$ cat src/rtl/q2_sched_pkg.sv
// Shared definitions for the q2 address-unit scheduler: FSM state encoding and data width.
package q2_sched_pkg;
    localparam int DATA_W = 16;

    typedef enum logic [1:0] {
        IDLE  = 2'd0,
        ISSUE = 2'd1,
        RESP  = 2'd2
    } state_t;
endpackage

$ cat src/rtl/rr_arb2.sv
// Two-input round-robin arbiter: on contention the requester that did not win last time is granted.
module rr_arb2 (
    input  logic [1:0] req,
    input  logic       last_gnt,
    output logic [1:0] gnt,
    output logic       gnt_id
);
    always_comb begin
        gnt_id = req[1] & (~req[0] | ~last_gnt);
        gnt    = 2'b00;
        if (req != 2'b00) begin
            gnt = gnt_id ? 2'b10 : 2'b01;
        end
    end
endmodule

$ cat src/rtl/q2_sched.sv
// Schedules two requesters onto one shared combinational address unit, one command in flight.
// Optional grant statistics counters are built when Q2_SCHED_STATS_EN is defined.
//   state | meaning
//   IDLE  | waiting for a command, readies driven by the arbiter
//   ISSUE | operands held on q2_d/c/s for one cycle, result captured
//   RESP  | rsp_valid held until rsp_ready
module q2_sched
    import q2_sched_pkg::*;
#(
    parameter int CNT_W = 8
) (
    input  logic              clk,
    input  logic              rst,
    input  logic              req0_valid,
    output logic              req0_ready,
    input  logic [DATA_W-1:0] req0_d,
    input  logic              req0_c,
    input  logic              req0_s,
    input  logic              req1_valid,
    output logic              req1_ready,
    input  logic [DATA_W-1:0] req1_d,
    input  logic              req1_c,
    input  logic              req1_s,
    output logic [DATA_W-1:0] q2_d,
    output logic              q2_c,
    output logic              q2_s,
    input  logic [DATA_W-1:0] q2_address,
    output logic              rsp_valid,
    output logic              rsp_id,
    output logic [DATA_W-1:0] rsp_addr,
    input  logic              rsp_ready,
    output logic [CNT_W-1:0]  grant_cnt0,
    output logic [CNT_W-1:0]  grant_cnt1
);
    state_t     state;
    logic       last_gnt;
    logic [1:0] gnt;
    logic       gnt_id;
    logic       accept;

    rr_arb2 u_arb (
        .req      ({req1_valid, req0_valid}),
        .last_gnt (last_gnt),
        .gnt      (gnt),
        .gnt_id   (gnt_id)
    );

    assign accept     = (state == IDLE) && (gnt != 2'b00);
    assign req0_ready = (state == IDLE) && gnt[0];
    assign req1_ready = (state == IDLE) && gnt[1];

    // last_gnt resets to 1 so that req0 wins the first contended arbitration
    always_ff @(posedge clk or posedge rst) begin
        if (rst) begin
            state     <= IDLE;
            last_gnt  <= 1'b1;
            q2_d      <= '0;
            q2_c      <= 1'b0;
            q2_s      <= 1'b0;
            rsp_valid <= 1'b0;
            rsp_id    <= 1'b0;
            rsp_addr  <= '0;
        end else begin
            case (state)
                IDLE: begin
                    if (accept) begin
                        q2_d     <= gnt_id ? req1_d : req0_d;
                        q2_c     <= gnt_id ? req1_c : req0_c;
                        q2_s     <= gnt_id ? req1_s : req0_s;
                        rsp_id   <= gnt_id;
                        last_gnt <= gnt_id;
                        state    <= ISSUE;
                    end
                end
                ISSUE: begin
                    rsp_addr  <= q2_address;
                    rsp_valid <= 1'b1;
                    state     <= RESP;
                end
                RESP: begin
                    if (rsp_ready) begin
                        rsp_valid <= 1'b0;
                        state     <= IDLE;
                    end
                end
                default: state <= IDLE;
            endcase
        end
    end

`ifdef Q2_SCHED_STATS_EN
    // Saturating acceptance counters
    always_ff @(posedge clk or posedge rst) begin
        if (rst) begin
            grant_cnt0 <= '0;
            grant_cnt1 <= '0;
        end else begin
            if (req0_ready && (grant_cnt0 != '1)) grant_cnt0 <= grant_cnt0 + 1'b1;
            if (req1_ready && (grant_cnt1 != '1)) grant_cnt1 <= grant_cnt1 + 1'b1;
        end
    end
`else
    assign grant_cnt0 = '0;
    assign grant_cnt1 = '0;
`endif
endmodule
$ cat config.mk
export PLATFORM = asap7
export DESIGN_NAME = q2_sched
export DESIGN_NICKNAME = d
export VERILOG_FILES = /design/src/rtl/q2_sched_pkg.sv /design/src/rtl/rr_arb2.sv /design/src/rtl/q2_sched.sv
export SDC_FILE = /design/constraint.sdc
export NUM_CORES = 1
export LEC_CHECK = 0
export ABC_AREA = 1
export BUFFER_PORTS_ARGS = -buffer_cell BUFx2_ASAP7_75t_R
export CAP_MARGIN = 20
export CORE_ASPECT_RATIO = 0.9
export CORE_MARGIN = 1.5
export CORE_UTILIZATION = 40
export CORNER = TC
export CTS_CLUSTER_SIZE = 8
export DETAILED_ROUTE_END_ITERATION = 7
export GPL_TIMING_DRIVEN = 0
export HOLD_SLACK_MARGIN = 5.0
export PLACE_DENSITY_LB_ADDON = 0.3
export SETUP_SLACK_MARGIN = 5.0
export SLEW_MARGIN = 10
export SYNTH_ARGS = -nofsm -noshare
export SYNTH_HDL_FRONTEND = slang
export SYNTH_SLANG_ARGS = --single-unit
$ cat constraint.sdc
# times in ps, capacitances in fF
create_clock -name clk -period 240 [get_ports clk]
set_input_delay 48 -clock clk [delete_from_list [all_inputs] [get_ports clk]]
set_output_delay 48 -clock clk [all_outputs]
set_load 0.5 [all_outputs]
==> results.toml, run 1 <==
[synthesis]
ys_warn_count = 1
synth_common_cells = "INVx1, NOR2x1, DFFASRHQNx1, OAI21x1, NAND2x1"
synthArstFlopShare_pct = 100
seq_area_frac_synth_pct = 46.0
synth.most_common_cell = "INVx1"
synth_top_cell_by_area = "DFFASRHQNx1"
synth_seq_cells = 39
synthDistinctLibCells = 17
synth_cells = 250
syn_area_um2 = 32.1
synth_top_area_share_pct = 46.0
syn_avg_cell_area_um2 = 0.128
yosys_most_used_dff = "DFFASRHQNx1"
synth.area.top_cells = "DFFASRHQNx1, OAI21x1, NOR2x1, INVx1, NAND2x1"

[floorplanning]
num_io_pins = 111
rows = 31
fp.dieH_um = 11.5
core-area_um2 = 78.6
dieArea_um2 = 143
die_x_um = 12.4
initial_core_util_pct = 40.8

[route]
remaining_drc_errors = 0
wl_um = 728
num_vias = 2471
ant_nets = 0
wl_per_cell_um = 1.47
vias_per_cell = 4.99
drtIter0Drc = 44
dr.pass1.iters = 4

[sta]
relSlewSlack_pct = 71.1
final_hold_viol_count = 0
rsz0062_at_grt = "yes"
setup_violations = 2
slew_viol_final = 0
tightest_slew_ps = 92.5
fin_crit_sh_pct = 111
fin_worst_skew_ps = 4.95
fin_ws_ps = -27.4
max_freq_ghz = 3.74
period_minus_slack_ps = 267

[setup_path]
crit_path_end_kind = "output pin"
reg2regPathDepth = 5
cpPeakStageDelay_ps = 70
crit_slowest_cell = "DFFASRHQNx1"
crit_buf_inv = 2
crit_arrival_ps = 219
crit_path_start = "state[0]$_DFFE_PP0P_"
worstPathRequired_ps = 192
path_cells = "NAND2x1, NOR2x2, BUFx6f, AND2x4, BUFx6f"
worst_path_most_repeated_cell = "BUFx6f"
r2r-end = "rsp_valid$_DFFE_PP0P_"
path_class = "reg -> out"
reg2reg_slack_ps = 14
crit_family = "flip-flops"
worstReg2RegStart = "state[0]$_DFFE_PP0P_"
cp_max_fo = 3
critPathLaunchType = "register"

[clock_network]
tritoncts = "done"
cts_max_path_buffers = 2
insertion_delay_ps = 53
clkTransAtPathRegs_ps = 37
clock-root-buffer = "BUFx2"
cts_buffers = 5
clkSinkCount = 39
cts_max_level = 2

[power]
peakVddDrop_mv = 5.72
power_mw = 1.07
leakagePower_nw = 31.3
p_per_area_nw_per_um2 = 23000

[global_route]
grt_pass1_wl_mm = 1.14
first_global_vias = 2424
gr-total-overflow = 0
globalRouteTotalUtil_pct = 6.21
grt_max_degree = 23

[outcome]
violations = "negative setup slack"
status = "complete, but fails checks"

[place]
portBuffers = 93
place_congestion = 0.507
hpwlAfterDp_um = 577

[final_layout]
final_util_pct = 59.1
antennaDiodeCount = 0
area_growth_pct = 44.6
nNetsFinal = 489
drive_above_1_share_pct = 37.6
fillers = 457

[worst_hold_path]
worstHoldStart = "req1_d[12]"
hold_path.class = "in -> reg"
hold_end = "q2_d[12]$_DFFE_PP0P_"
worstHoldPathCells = 3

[run]
maxCapViolations = 0
-- registers in the layout, summed over array words and instances (netlist names) --
register	flops
last_gnt	1
q2_c	1
q2_d	16
q2_s	1
rsp_addr	16
rsp_id	1
rsp_valid	1
state	2
-- cell usage in the layout (no fill, tap or decap) --
cell type    synthesis  final
TIELOx1              1     16
AO21x1              17     17
NOR2x1              42     42
DFFASRHQNx1         39     39
AND2x4               0      1
INVx1               58     56
BUFx10               0      2
BUFx12f              2      3
INVx2                0      2
AOI22x1              1      1
AOI21x1              7      7
OAI21x1             32     32
BUFx6f               2      3
TIEHIx1              1     39
BUFx2               20    138
BUFx3                2      9
INVx5                1      1
NOR2x2               2      2
INVx4                0      1
NAND2x1             21     21
AND2x2               2      1
-- cell type report --
type	count	area, um^2	area share [%]
multi-input cells	124	12.2	26.3
repair buffers	123	9.35	20.1
tie cells	55	2.41	5.18
clock inverters	1	0.0875	0.188
inverters	59	2.67	5.74
well taps	62	1.81	3.89
clock buffers	7	0.642	1.38
plain buffers	25	2.49	5.37
flip-flops and latches	39	14.8	31.8
-- power breakdown --
| part | internal, mW | total [mW] | switching (mW) |
|---|---|---|---|
| sequential | 0.326 | 0.373 | 0.0476 |
| clock | 0.0448 | 0.109 | 0.0645 |
| combinational | 0.285 | 0.587 | 0.303 |
| total | 0.655 | 1.07 | 0.415 |
-- worst max path at each step --
stage               cells after the start  slack, ps         end
global route                            5        -40  req0_ready
global placement                        7        -23  req0_ready
floorplan                               4         12  req0_ready
CTS                                     5        -32  req0_ready
finish                                  5        -27  req0_ready
detailed placement                      7        -24  req0_ready
-- tightest hold or removal path: stages --
cell and delay [ps]:
BUFx2 15, NOR2x1 11, OAI21x1 9
-- routing by layer --
layer  global-route usage (%)  vias to the layer above  wire [um]
M7                          0                        -          0
M6                          0                        0          0
M5                       2.95                        2         54
M4                       4.03                       62         88
M3                       10.4                      166        298
M2                       13.7                     1212        285
M1                          -                     1029          -
-- cell families (layout without fill, tap and decap cells) --
kind of cell | count (synthesis) | in the layout | share of synthesized area [%]
buffers and inverters | 85 | 215 | 15.8
AOI/OAI and AO/OA | 57 | 57 | 19.2
other | 2 | 55 | 0.272
DFF | 39 | 39 | 46.0
and+or+nand+nor | 67 | 67 | 18.6
-- stage by stage --
stage / cells / TNS (ps) / cell area, um^2 / hold WS (ps) / worst slack, ps
final: 495 / -47.7 / 46.5 / 8.38 / -27.4
after detailed placement: 459 / -32.2 / 43.3 / 57.9 / -24.3
after CTS: 473 / -63.1 / 44.8 / 5.32 / -32.3
after global routing: 495 / -76.4 / 46.5 / 5.12 / -39.6
after floorplan: 303 / 0 / 34.4 / 45.2 / 12.4
after global placement: 458 / -48.3 / 43.0 / 57.2 / -22.7
-- repair_timing --
action / 4_1_cts / 5_1_grt
setup endpoints to repair: 2 / 19
setup buffers: 6 / 3
pin swaps: 3 / 1
endpoints found under the hold margin: 1 / 19
gates resized for setup: 7 / 2
hold buffers: 1 / 20
(Power assumes the default switching activity.)
==> inputs of run 2 (changes only) <==
- CTS_BUF_LIST: not set -> BUFx16f_ASAP7_75t_R
- MAX_ROUTING_LAYER: not set -> M5
==> run 2 against run 1 <==
The run still ends with negative setup slack unresolved. Flip-flop and latch count is the same. Cell area shrank 1.2%. Global-route usage grew 1.8 points. Critical endpoint unchanged. Largest cell class unchanged.
==> results.toml, run 2 (same netlist as run 1, synthesis figures left out) <==
[final_layout]
final_common_cell = "BUFx2"
mostFrequentLayoutCells = "BUFx2, INVx1, NOR2x1, DFFASRHQNx1, TIEHIx1"
nNetsFinal = 467
antennaDiodeCount = 0
area_growth_pct = 42.9
drive_above_1_share_pct = 34.1
final_cells = 473
largestRegisters = "q2_d (16), rsp_addr (16), state (2)"

[outcome]
status = "complete, but fails checks"
violations = "negative setup slack"

[setup_path]
crit_path_end_kind = "output pin"
cp_max_fo = 3
cpPeakStageDelay_ps = 62
crit_arrival_ps = 199
crit_buf_inv = 2
crit_family = "flip-flops"
path_cells = "NAND2x1, NOR2x2, BUFx6f, AND2x4, BUFx6f"
critPathLaunchType = "register"
crit_slowest_cell = "DFFASRHQNx1"
worstPathRequired_ps = 192
worst_path_most_repeated_cell = "BUFx6f"
path_class = "reg -> out"

[sta]
hold_slack_ps = 22.1
fin_ws_ps = -7.43
fin_crit_sh_pct = 103
fin_worst_skew_ps = 2.28
slew_viol_final = 0
setup_violations = 2
period_minus_slack_ps = 247
rsz0062_at_grt = "yes"
relSlewSlack_pct = 71.1
fin_setup_tns_ps = -7.64
final_hold_viol_count = 0
tightest_slew_ps = 92.6
max_freq_ghz = 4.04

[route]
vias_per_cell = 5.08
wl_um = 710
ant_nets = 0
drtIter0Drc = 32
remaining_drc_errors = 0
dr.pass1.iters = 3
wl_per_cell_um = 1.50
num_vias = 2405

[place]
place_congestion = 0.546
hpwlAfterDp_um = 577
placed_cells = 459
portBuffers = 93

[clock_network]
cts_max_path_buffers = 2
cts_buffers = 5
clkSinkCount = 39
clock-root-buffer = "BUFx16f"
cts_max_level = 2
tritoncts = "done"
clkTransAtPathRegs_ps = 11
insertion_delay_ps = 40

[worst_hold_path]
hold_path.class = "in -> reg"

[power]
switchingPower_uw = 425
seqPwrFrac_pct = 32.0
power_mw = 1.18
p_clk_share_pct = 19.2
p_int_uw = 754
p_sw_share_pct = 36.1
peakVddDrop_mv = 6.93
power_frac_comb_pct = 48.8
p_per_area_nw_per_um2 = 25700
leakagePower_nw = 31.6

[global_route]
grt_max_degree = 23
globalRouteTotalUtil_pct = 8.03
gr-total-overflow = 0
grt_pass1_wl_mm = 1.13
first_global_vias = 2451

[run]
maxCapViolations = 0

[floorplanning]
core-area_um2 = 78.6
num_io_pins = 111
fp.dieH_um = 11.5
die_x_um = 12.4
initial_core_util_pct = 40.8
rows = 31
dieArea_um2 = 143
==> run 2: changes by cell type in the layout (fill, tap and decap cells not counted) <==
cell,change
BUFx10,-1
BUFx16f,+5
BUFx2,-27
BUFx3,-1
INVx1,+1
INVx2,+1
==> run 2: what timing repair did <==
item | in CTS | in global routing
setup buffers | 6 | 1
hold buffers | 0 | 0
setup endpoints to repair | 2 | 7
gates resized for setup | 7 | 2
pin swaps | 3 | 1
==> run 2: final timing paths <==
path / startpoint / endpoint / slack [ps] / depth (start not counted)
worst max-delay path: state[0]$_DFFE_PP0P_ / req0_ready / -7 / 5
worst min-delay path: rsp_ready / rsp_valid$_DFFE_PP0P_ / 22 / 2
worst max register to register: state[0]$_DFFE_PP0P_ / q2_d[2]$_DFFE_PP0P_ / 14 / 7
worst min register to register: rsp_valid$_DFFE_PP0P_ / rsp_valid$_DFFE_PP0P_ / 58 / 1
max in group asynchronous: rst / rsp_addr[9]$_DFFE_PP0P_ / 146 / 3
min in group asynchronous: rst / q2_d[1]$_DFFE_PP0P_ / 27 / 2
==> run 2: layer usage <==
metal  global-route usage [%]  vias up  routed length (um)
M7                          -        -                   0
M6                          -        0                   0
M5                       3.74        0                  71
M4                       3.36       59                  80
M3                       9.83      169                 272
M2                       14.0     1192                 286
M1                          -      985                   -
==> run 2: worst reg2reg max path, delay by kind of cell, from the launching register on <==
family	cells	stage delay, ps
simple gates	3	58
flops	1	62
compound gates	1	8
buf+inv	3	78
==> run 2: stage by stage <==
stage	cell area, um^2	worst slack (ps)	util, %
floorplan	34.4	12.4	-
CTS	45.8	-9.23	58.2
global route	45.9	-14.8	58.4
global placement	43.0	-22.8	54.7
finish	45.9	-7.43	58.4
detailed placement	43.3	-24.4	55.1
==> run 2: area by class of cell <==
type	instances	area [um^2]
buffer	25	2.49
timing repair buffer	101	7.73
tap	62	1.81
clock buffer	5	1.60
sequential	39	14.8
multi-input combinational	124	12.2
fill	467	32.7
clock inverter	3	0.190
inverter	59	2.67
tie	55	2.41
==> run 2: power groups by stage <==
| stage | clock [mW] | combinational, mW | sequential (mW) |
|---|---|---|---|
| 3_5_place_dp | 0 | 0.555 | 0.383 |
| 6_report | 0.227 | 0.576 | 0.377 |
| 2_1_floorplan | 0 | 0.396 | 0.378 |
| 3_3_place_gp | 0 | 0.549 | 0.382 |
| 4_1_cts | 0.230 | 0.581 | 0.378 |
| 5_1_grt | 0.236 | 0.616 | 0.383 |
